===== config.mk =====
export PLATFORM = ihp-sg13g2
export DESIGN_NAME = g3f_ramp_ctrl
export DESIGN_NICKNAME = d
export VERILOG_FILES = /design/src/rtl/g3f_ramp_ctrl.sv
export SDC_FILE = /design/constraint.sdc
export NUM_CORES = 1
export LEC_CHECK = 0
export BUFFER_PORTS_ARGS = -buffer_cell sg13g2_buf_2
export CAP_MARGIN = 20
export CORE_MARGIN = 24
export CORE_UTILIZATION = 40
export DETAILED_ROUTE_END_ITERATION = 7
export PLACE_DENSITY = 0.57
export SETUP_SLACK_MARGIN = 0.15
export SYNTH_ARGS = -nofsm -noshare
export SYNTH_HDL_FRONTEND = slang
export SYNTH_SLANG_ARGS = --single-unit

===== constraint.sdc =====
create_clock -name clk -period 4.3 [get_ports clk]
set_clock_uncertainty 0.2 [all_clocks]
set_input_delay 0.645 -clock clk [delete_from_list [all_inputs] [get_ports clk]]
set_output_delay 0.645 -clock clk [all_outputs]
set_load 0.05 [all_outputs]

===== src/rtl/g3f_ramp_ctrl.sv =====
// Ramp/sequencing controller for the three-phase generator: slews the phase
// increment toward a commanded target, reversing through zero and decelerating on stop.
module g3f_ramp_ctrl #(
    parameter int INC_W   = 16,
    parameter int PRESC_W = 8
) (
    input  logic               clk,
    input  logic               rst_n,
    input  logic               ena,
    input  logic               cmd_valid,
    output logic               cmd_ready,
    input  logic [INC_W-1:0]   cmd_target,
    input  logic               cmd_dir,
    input  logic [7:0]         cmd_step,
    input  logic [PRESC_W-1:0] cmd_div,
    input  logic               stop,
    output logic [INC_W-1:0]   inc_out,
    output logic               dir_out,
    output logic               gen_en,
    output logic               busy,
    output logic               at_target
);

    typedef enum logic [2:0] {
        ST_IDLE,
        ST_RAMP,
        ST_HOLD,
        ST_REVERSE,
        ST_STOPPING
    } state_t;

    state_t               state_reg;
    logic [INC_W-1:0]     inc_reg;
    logic [INC_W-1:0]     target_reg;
    logic                 dir_reg;
    logic [7:0]           step_reg;
    logic [PRESC_W-1:0]   div_reg;
    logic [PRESC_W-1:0]   presc_reg;

    logic [INC_W-1:0]     step_eff;
    logic [INC_W:0]       up_sum;
    logic [INC_W-1:0]     up_sat;
    logic [INC_W-1:0]     up_next;
    logic [INC_W-1:0]     dn_next;
    logic [INC_W-1:0]     ramp_next;
    logic [INC_W-1:0]     zero_next;
    logic [PRESC_W-1:0]   presc_adv;
    logic                 tick;
    logic                 accept;

    // A zero step would stall the ramp forever, so it behaves as a step of one.
    always_comb begin
        step_eff      = '0;
        step_eff[7:0] = (step_reg == 8'd0) ? 8'd1 : step_reg;
    end

    // Extra carry bit lets the up-step saturate instead of wrapping before the clamp.
    assign up_sum    = {1'b0, inc_reg} + {1'b0, step_eff};
    assign up_sat    = up_sum[INC_W] ? {INC_W{1'b1}} : up_sum[INC_W-1:0];
    assign up_next   = (up_sat > target_reg) ? target_reg : up_sat;
    assign dn_next   = ((inc_reg - target_reg) <= step_eff) ? target_reg : (inc_reg - step_eff);
    assign ramp_next = (inc_reg < target_reg) ? up_next : dn_next;
    assign zero_next = (inc_reg <= step_eff) ? '0 : (inc_reg - step_eff);

    assign tick      = (presc_reg == div_reg);
    assign presc_adv = tick ? '0 : (presc_reg + 1'b1);

    assign cmd_ready = ena && !stop && ((state_reg == ST_IDLE) || (state_reg == ST_HOLD));
    assign accept    = cmd_valid && cmd_ready;

    assign inc_out   = inc_reg;
    assign dir_out   = dir_reg;
    assign gen_en    = (inc_reg != '0);
    assign busy      = (state_reg == ST_RAMP) || (state_reg == ST_REVERSE) ||
                       (state_reg == ST_STOPPING);
    assign at_target = (state_reg == ST_HOLD);

    always_ff @(posedge clk or negedge rst_n) begin
        if (!rst_n) begin
            state_reg  <= ST_IDLE;
            inc_reg    <= '0;
            target_reg <= '0;
            dir_reg    <= 1'b0;
            step_reg   <= '0;
            div_reg    <= '0;
            presc_reg  <= '0;
        end else if (ena) begin
            if (stop && (state_reg != ST_IDLE) && (state_reg != ST_STOPPING)) begin
                // Deceleration keeps the running prescaler phase rather than restarting it.
                state_reg <= ST_STOPPING;
                presc_reg <= presc_adv;
            end else begin
                case (state_reg)
                    ST_IDLE, ST_HOLD: begin
                        if (accept) begin
                            target_reg <= cmd_target;
                            step_reg   <= cmd_step;
                            div_reg    <= cmd_div;
                            presc_reg  <= '0;
                            if (cmd_dir != dir_reg) begin
                                if (inc_reg != '0) begin
                                    state_reg <= ST_REVERSE;
                                end else begin
                                    dir_reg   <= cmd_dir;
                                    state_reg <= (cmd_target == '0) ? ST_IDLE : ST_RAMP;
                                end
                            end else if (cmd_target == inc_reg) begin
                                state_reg <= (inc_reg == '0) ? ST_IDLE : ST_HOLD;
                            end else begin
                                state_reg <= ST_RAMP;
                            end
                        end
                    end
                    ST_RAMP: begin
                        presc_reg <= presc_adv;
                        if (tick) begin
                            inc_reg <= ramp_next;
                            if (ramp_next == target_reg) begin
                                state_reg <= ST_HOLD;
                            end
                        end
                    end
                    ST_REVERSE: begin
                        if (inc_reg == '0) begin
                            dir_reg   <= ~dir_reg;
                            presc_reg <= '0;
                            state_reg <= (target_reg == '0) ? ST_IDLE : ST_RAMP;
                        end else begin
                            presc_reg <= presc_adv;
                            if (tick) begin
                                inc_reg <= zero_next;
                            end
                        end
                    end
                    ST_STOPPING: begin
                        if (inc_reg == '0) begin
                            state_reg <= ST_IDLE;
                        end else begin
                            presc_reg <= presc_adv;
                            if (tick) begin
                                inc_reg <= zero_next;
                            end
                        end
                    end
                    default: state_reg <= ST_IDLE;
                endcase
            end
        end
    end

endmodule


== Word level (Yosys, flattened, before mapping) ==
Cells that the tools add are included.
Word-level totals
  output and inout bits: 21
  bits in registers: 60
  word-level logic and storage cells: 99
  bits of input ports: 38
Operators by class
  bitwise operators: 2
  equality and inequality tests: 22
  $add $sub $neg: 4
  mux-type cells: 34
  $lt $le $gt $ge: 4
  reductions and logical operators: 26
Operators with widths (count)
  16-bit two-way mux: 8
  16-bit zero test: 3
  8-bit two-way mux: 6
  16-bit == test: 2
  16-bit by 8-bit less-or-equal comparator with 1-bit output: 2
  16-bit one-hot mux with 2 select lines: 1
  8-bit one-hot mux with 4 select lines: 1
  3-bit two-way mux: 7
  16-bit by 8-bit adder with 17-bit output: 1
  16-bit > comparator: 1
  16-bit < comparator: 1
  16-bit nonzero test: 1
  16-bit subtractor: 1
  16-bit by 8-bit subtractor with 16-bit output: 1
  3-bit one-hot mux with 4 select lines: 1
  6-bit AND reduction: 2
  2-bit inequality test (second input constant): 5
  3-bit by 1-bit inequality test with 1-bit output (second input constant): 3
  3-bit inequality test (second input constant): 3
  8-bit by 1-bit adder with 8-bit output (second input constant): 1
  8-bit == test: 1
  8-bit zero test: 1
  4-bit AND reduction: 2
  7-bit AND reduction: 1
  18 further kinds: 36

== Longest topological paths before layout ==
Gate-level depths: netlist of the first run.
  word-level depth: 12
  depth in mapped cells: 24
  gate-level depth less buffers: 16

== Worst setup path after synthesis of the first run ==
OpenSTA, ideal clock, no wires.
  path type: input-to-reg
  start: in stop
  end: reg state_reg[0]
  data arrival time: 2915 ps
  slack: 1063 ps
  cell stages on the path: 15
  data required time: 3978 ps
  setup time: 122 ps
  buffers on the path: 1
  cells stage by stage: buf_1 > nand2b_1 > nor3_1 > nand2_1 > inv_1 > o21ai_1 > a21oi_1 > nand3_1 > nor2_1 > nand4_1 > nor4_1 > nand3_1 > a221oi_1 > nand2b_1 > mux2_1
Between the ends
  longest elaborated chain between the ends: 6
  elaborated cells between the ends (all ways): 13
  those cells by class: eq/ne: 5; mux: 1; reduce/logical: 7
RTL lines
  from (decl): line 16  | input logic stop,
  1-bit zero test: line 68  | assign cmd_ready = ena && !stop && ((state_reg == ST_IDLE) || (state_reg == ST_HOLD));
  1-bit logical AND (2 in a row): line 68
  via cmd_ready: line 11  | output logic cmd_ready,
  1-bit logical AND: line 69  | assign accept = cmd_valid && cmd_ready;
  3-bit inequality test (no line)
  6-bit AND reduction (no line)
  to (signal assigned): line 105  | state_reg <= (cmd_target == '0) ? ST_IDLE : ST_RAMP;
  to (signal assigned): line 108  | state_reg <= (inc_reg == '0) ? ST_IDLE : ST_HOLD;
  to (signal assigned): line 127  | state_reg <= (target_reg == '0) ? ST_IDLE : ST_RAMP;
  to (decl): line 32  | state_t state_reg;
The timed path passes the listed nets, and every way through them passes these cells.
A chain may end at the register's enable or synchronous reset.

== Final worst setup path of the first run ==
  start: reg step_reg[5]
  end: reg inc_reg[8] (netlist: inc_out[8])
Between the ends
  longest elaborated chain between the ends: 9
  elaborated cells between the ends (all ways): 16
  those cells by class: add/sub: 2; order compare: 3; mux: 10; reduce/logical: 1
RTL lines
  from (decl): line 36  | logic [7:0] step_reg;
  from (signal assigned): line 97  | step_reg <= cmd_step;
  8-bit zero test: line 54  | step_eff[7:0] = (step_reg == 8'd0) ? 8'd1 : step_reg;
  8-bit two-way mux (*): line 54
  16-bit by 8-bit adder with 17-bit output: line 58  | assign up_sum = {1'b0, inc_reg} + {1'b0, step_eff};
  16-bit two-way mux: line 59  | assign up_sat = up_sum[INC_W] ? {INC_W{1'b1}} : up_sum[INC_W-1:0];
  16-bit > comparator: line 60  | assign up_next = (up_sat > target_reg) ? target_reg : up_sat;
  16-bit two-way mux: line 60
  16-bit two-way mux: line 62  | assign ramp_next = (inc_reg < target_reg) ? up_next : dn_next;
  16-bit two-way mux: line 116  | if (tick) begin
  16-bit one-hot mux with 2 select lines (*): line 93  | case (state_reg)
  to (signal assigned): line 117  | inc_reg <= ramp_next;
  to (signal assigned): line 131  | inc_reg <= zero_next;
  to (signal assigned): line 141  | inc_reg <= zero_next;
  to (decl): line 33  | logic [INC_W-1:0] inc_reg;
Mark *: on every way between the ends. The rest lies on a longest branch, timed or not. The select of a mux whose other input is x is not followed.

==> results.yml, run 1 <==
worst_setup_path:
  crit_fanout: 8
  crit_arrival_ns: 3.80
  critical_path_class: "flop to flop"
  reg2reg_to: "inc_out[8]$_DFFE_PN0P_"
  reg2reg_depth: 18
  cp.required_ns: 4.28
  critical_path.startpoint_type: "flop"
  cp-end-kind: "flop"
  r2r_setup_slack_ns: 0.48
  reg2reg_from: "step_reg[5]$_DFFE_PN0P_"
clock_network:
  holdBufCountCts: 0
  clockBufferDepth: 2
  clkTransAtPathRegs_ns: 0.03
  htreeDepth: 4
  clk_latency_ns: 0.31
  cts_tree: "done"
  root_buffer: "buf_8"
  cts_sinks: 60
  cts-buffers-inserted: 17
logic_synthesis:
  ys_seq_area_share_pct: 21.66
  avgSynthCellArea_sq_um: 11.83
  synth_area_sq_um: 13570
  synthXorXnorAreaFrac_pct: 8.984
  yosys_register_bits: 60
  synthMuxAreaShare_pct: 3.208
  synth-compound-area-share_pct: 23.65
  ys_warn_count: 1
  yosys.area_share.simple_pct: 32.81
  syn_nets: 1185
  synth_cells: 1147
  synth_comb_area_leader: "simple AND/OR/NAND/NOR gates"
  synth_cell_types: 32
place:
  dp_cells: 1196
  portBuffers: 58
  gp_congestion: 0.5796
  dp_hpwl_microns: 32630
finish:
  fillers: 2201
  drive_gt1_share_pct: 7.026
  diodes: 0
  stdcell_count: 1224
  syn_to_final_growth_pct: 7.713
  fin_nets: 1260
die:
  start_util_pct: 40.69
  core_region_area_sq_um: 33360
  die_area_sq_um: 53920
  rows: 48
  num_tap_cells: 0
  die_x_microns: 232.2
  die_h_microns: 232.2
  ioPinCount: 59
sta:
  max_freq_ghz: 0.2619
  setup_viol: 0
  final_hold_viol_count: 0
  finalCritPeriodShare_pct: 88.79
  report.final.slew_viol_count: 0
  rsz0062_at_grt: "no"
  drv_fanout: 1
  tns_ns: 0
  slew_headroom_pct: 77.94
  finalCriticalPeriod_ns: 3.818
  tightestPinTransition_ns: 0.5530
routing:
  routed_wl_microns: 40110
  wire_per_inst_microns: 32.77
  drcViolationCount: 0
  viasPerCell: 7.089
  via_count: 8677
  drtAntennaViolNets: 0
  first_pass_iters: 5
  drt_iter0_drc: 637
global_route:
  grt_max_degree: 17
  grt_remaining_overflow: 0
  grt_pass1_wl_microns: 59600
  antenna_found_initial: 0
  track_usage_pct: 9.672
  grt_pass1_vias: 8345
worst_hold_path:
  hp-start: "presc_reg[7]$_DFFE_PN0P_"
  min-delay-path-class: "flop to flop"
  holdPathEnd: "presc_reg[7]$_DFFE_PN0P_"
  min_path_cells: 1
power:
  leakage_nw: 1217
  irDropWorstVdd_mv: 5.569
  powerDensity_nw_per_um2: 408.7
outcome:
  violations: "max-fanout violations"
  status: "complete, but fails checks"
job:
  max_cap_viol_count: 0
[placed cells by master (no fill, tap or decap), types with 4 or more instances in the layout]
cell type and instances:
a21o_1 28, o21ai_1 142, a221oi_1 41, nand3b_1 4, or3_1 7, buf_1 104, a22oi_1 30, nor4_1 25
buf_16 16, and4_1 6, buf_2 64, nor3_1 34, xor2_1 17, and3_1 11, nor2b_1 26, nand3_1 54
and2_1 28, mux2_1 24, inv_1 51, dfrbpq_1 60, nand4_1 30, nand2_1 127, a21oi_1 68, nor2_1 102
nand2b_1 38, or2_1 11, xnor2_1 67
[power breakdown]
group | internal [W] | total [W] | switching [W]
Combinational | 0.00138 | 0.00392 | 0.00255
Clock | 0.000559 | 0.000805 | 0.000245
Sequential | 0.00106 | 0.00125 | 0.000189
[area by class of cell]
cell class / instances / area (sq um) / area share, %
Clock inverter: 4 / 21.77 / 0.1489
Timing Repair Buffer: 168 / 1335 / 9.134
Sequential cell: 60 / 2939 / 20.10
Inverter: 47 / 255.8 / 1.750
Clock buffer: 17 / 749.3 / 5.125
Multi-Input combinational cell: 928 / 9319 / 63.74
[synth_stat cells]
cell type	n	area share [%]
o21ai_1	142	9.5
nand2_1	127	6.8
nor2_1	102	5.5
buf_1	78	4.2
a21oi_1	68	4.5
xnor2_1	67	7.2
dfrbpq_1	60	22
nand3_1	54	3.6
inv_1	47	1.9
a221oi_1	41	4.4
nand2b_1	38	2.5
nor3_1	34	2.3
a22oi_1	30	2.4
nand4_1	30	2.4
a21o_1	28	2.6
and2_1	28	1.9
nor2b_1	26	1.7
nor4_1	25	2.0
mux2_1	24	3.2
buf_2	18	1.2
xor2_1	17	1.8
and3_1	11	1.0
or2_1	11	0.74
buf_4	10	1.1
or3_1	7	0.66
and4_1	6	0.64
buf_8	4	0.70
nand3b_1	4	0.37
nor3_2	3	0.36
or4_1	3	0.32
a21oi_2	2	0.21
buf_16	2	0.67
[cells by family after synthesis]
logic type      Yosys count
compound gates          311
xor+xnor                 84
buf+inv                 159
flops                    60
mux                      24
simple gates            509
[worst max-delay path: stages (launching register included)]
cell,delay [ns]
dfrbpq_1,0.23
or4_1,0.26
o21ai_1,0.31
a221oi_1,0.27
o21ai_1,0.15
buf_2,0.16
buf_2,0.14
nand4_1,0.15
and2_1,0.13
a221oi_1,0.20
nand4_1,0.20
nor4_1,0.24
a221oi_1,0.11
nor3_2,0.17
or2_1,0.25
buf_1,0.23
o21ai_1,0.09
a221oi_1,0.15
inv_1,0.05
[per-layer routing]
metal   share of wire, %  global-route usage (%)  routed length (microns)
Metal2                46                   22.20                    18360
Metal3                47                   16.46                    18980
Metal4               6.5                  0.5468                     2596
Metal5              0.42                 0.07672                      168
[metrics by stage]
| step | power, W | utilization [%] | hold slack, ns | area, sq um | worst slack, ns |
|---|---|---|---|---|---|
| floorplan | 0.004168 | - | 0.08267 | 13570 | 1.063 |
| global placement | 0.005064 | 41.36 | 0.1042 | 13790 | 0.6174 |
| detailed placement | 0.005049 | 41.36 | 0.09972 | 13790 | 0.4350 |
| CTS | 0.005878 | 43.67 | 0.1118 | 14570 | 0.4188 |
| global route | 0.006384 | 43.83 | 0.1379 | 14620 | 0.1858 |
| finish | 0.005975 | 43.83 | 0.1064 | 14620 | 0.4821 |
[worst max path at each step]
stage | from | endpoint | cells after the start
final | step_reg[5]$_DFFE_PN0P_ | inc_out[8]$_DFFE_PN0P_ | 18
after CTS | step_reg[5]$_DFFE_PN0P_ | inc_out[8]$_DFFE_PN0P_ | 17
after floorplan | stop | state_reg[0]$_DFFE_PN0P_ | 15
after detailed placement | step_reg[5]$_DFFE_PN0P_ | inc_out[8]$_DFFE_PN0P_ | 17
after global placement | step_reg[5]$_DFFE_PN0P_ | inc_out[8]$_DFFE_PN0P_ | 17
after global routing | step_reg[3]$_DFFE_PN0P_ | inc_out[8]$_DFFE_PN0P_ | 19
[what timing repair did]
item | 4_1_cts | 5_1_grt
setup endpoints to repair | 0 | 12
gates resized for setup | 0 | 0
setup buffers | 0 | 7
hold endpoints to repair | 0 | 0
Power figures use the tool's default switching activity.
==> inputs of run 2 (changes only) <==
GPL_TIMING_DRIVEN = 0   (was unset)
==> results.yml, run 2 (same netlist as run 1, synthesis figures left out) <==
outcome:
  status: "complete, but fails checks"
  violations: "max-fanout violations"
finish:
  drive_gt1_share_pct: 9.751
  fin_nets: 1359
  final_cell_mix: "163 x buf_1, 142 x o21ai_1, 126 x nand2_1"
  layout_commonest_cell: "buf_1"
  diodes: 0
  syn_to_final_growth_pct: 15.32
clock_network:
  holdBufCountCts: 0
  clk_latency_ns: 0.31
  htreeDepth: 4
  root_buffer: "buf_8"
  clockBufferDepth: 2
  cts_tree: "done"
  clkTransAtPathRegs_ns: 0.03
  cts-buffers-inserted: 17
  cts_sinks: 60
worst_setup_path:
  critical_path_class: "flop to flop"
  crit_buf_inv: 13
  critical_path.startpoint_type: "flop"
  reg2reg_from: "step_reg[7]$_DFFE_PN0P_"
  cp_top_family: "buffers and inverters"
  reg2reg_depth: 28
  critPathMostFrequentCell: "buf_4"
  r2r_setup_slack_ns: 0.29
  crit_arrival_ns: 3.98
  cp.required_ns: 4.27
  cp-end-kind: "flop"
  crit_fanout: 8
  reg2reg_to: "inc_out[5]$_DFFE_PN0P_"
  critPathSlowestCell: "or4_1"
  cp_slowest_stage_delay_ns: 0.24
  crit_start: "step_reg[7]$_DFFE_PN0P_"
power:
  powerDensity_nw_per_um2: 411.5
  p_sw_w: 0.003155
  irDropWorstVdd_mv: 5.972
  sw_frac_of_total_pct: 48.99
  internal_power_w: 0.003284
  leakage_nw: 1164
  clockPowerShare_pct: 12.3
  p_seq_share_pct: 17.7
  fin_total_pwr_w: 0.006441
  combPwrFrac_pct: 70.0
worst_hold_path:
  hp-start: "presc_reg[7]$_DFFE_PN0P_"
  min_path_cells: 1
  holdPathEnd: "presc_reg[7]$_DFFE_PN0P_"
  min-delay-path-class: "flop to flop"
global_route:
  top_usage_layer: "Metal2"
  track_usage_pct: 10.69
  grt_remaining_overflow: 0
  antenna_found_initial: 0
  grtUsagemetal3_pct: 18.57
  metal4_usage_pct: 0.3136
  grt_pass1_wl_microns: 64880
  use_metal2_pct: 24.47
  grt_pass1_vias: 8743
  grt_max_degree: 17
sta:
  whs_ns: 0.1157
  report.final.slew_viol_count: 0
  rsz0062_at_grt: "no"
  finalCritPeriodShare_pct: 93.27
  tns_ns: 0
  finalCriticalPeriod_ns: 4.011
  max_freq_ghz: 0.2493
  setup_ws_ns: 0.2893
  final_hold_viol_count: 0
  drv_fanout: 1
  tightestPinTransition_ns: 0.5247
  slew_headroom_pct: 79.07
  setup_viol: 0
place:
  gp_congestion: 0.5487
  portBuffers: 57
  dp_hpwl_microns: 35920
  dp_slack_ns: -0.3161
routing:
  via_count: 9247
  drcViolationCount: 0
  viasPerCell: 6.989
  routed_wl_microns: 44150
  wire_per_inst_microns: 33.37
  drtAntennaViolNets: 0
  first_pass_iters: 5
  drt_iter0_drc: 730
job:
  max_cap_viol_count: 0
die:
  rows: 48
  start_util_pct: 40.69
  ioPinCount: 59
  die_h_microns: 232.2
  num_tap_cells: 0
  core_region_area_sq_um: 33360
  die_area_sq_um: 53920
  die_x_microns: 232.2
run 2: changes by cell type in the layout (fill, tap and decap cells not counted), sizes merged:
cell and delta:
buf +99
run 2: per-layer routing:
metal | wire, microns | up-vias
Metal5 | 89 | -
Metal4 | 3478 | 10
Metal3 | 21300 | 473
Metal2 | 19290 | 4339
Metal1 | - | 4425
run 2: worst max-delay path by stage:
stage	to	slack, ns	cells after the start
6_report	inc_out[5]$_DFFE_PN0P_	0.29	28
4_1_cts	state_reg[0]$_DFFE_PN0P_	0.17	21
2_1_floorplan	state_reg[0]$_DFFE_PN0P_	1.06	15
3_5_place_dp	inc_out[3]$_DFFE_PN0P_	-0.32	27
3_3_place_gp	state_reg[0]$_DFFE_PN0P_	0.48	19
5_1_grt	inc_out[5]$_DFFE_PN0P_	0.12	28
run 2: power by group through the flow:
stage | clock network [W] | logic (W) | registers, W
3_5_place_dp | 0 | 0.00427 | 0.00115
5_1_grt | 0.000837 | 0.00487 | 0.00116
4_1_cts | 0.000808 | 0.00431 | 0.00114
3_3_place_gp | 0 | 0.00411 | 0.00114
2_1_floorplan | 0 | 0.00297 | 0.00120
6_report | 0.000795 | 0.00451 | 0.00114
run 2: final cells by class:
type,instances,area (sq um)
clock inverter,4,21.77
inverter,47,255.8
multi-input combinational,928,9337
clock buffer,17,749.3
sequential,60,2939
timing repair buffer,155,1285
buffer,112,1065
fill,2150,17700
run 2: metrics by stage:
step	instances	utilization, %	instance area [sq um]
after floorplan	1147	-	13570
after detailed placement	1282	43.94	14660
after global routing	1323	46.93	15650
final	1323	46.93	15650
after global placement	1204	42.24	14090
after CTS	1309	46.44	15490
run 2: timing repair:
item / in CTS / in global routing
gates cloned: 0 / 0
pin swaps: 5 / 11
setup buffers: 6 / 14
gates resized for setup: 5 / 14
setup endpoints to repair: 15 / 15
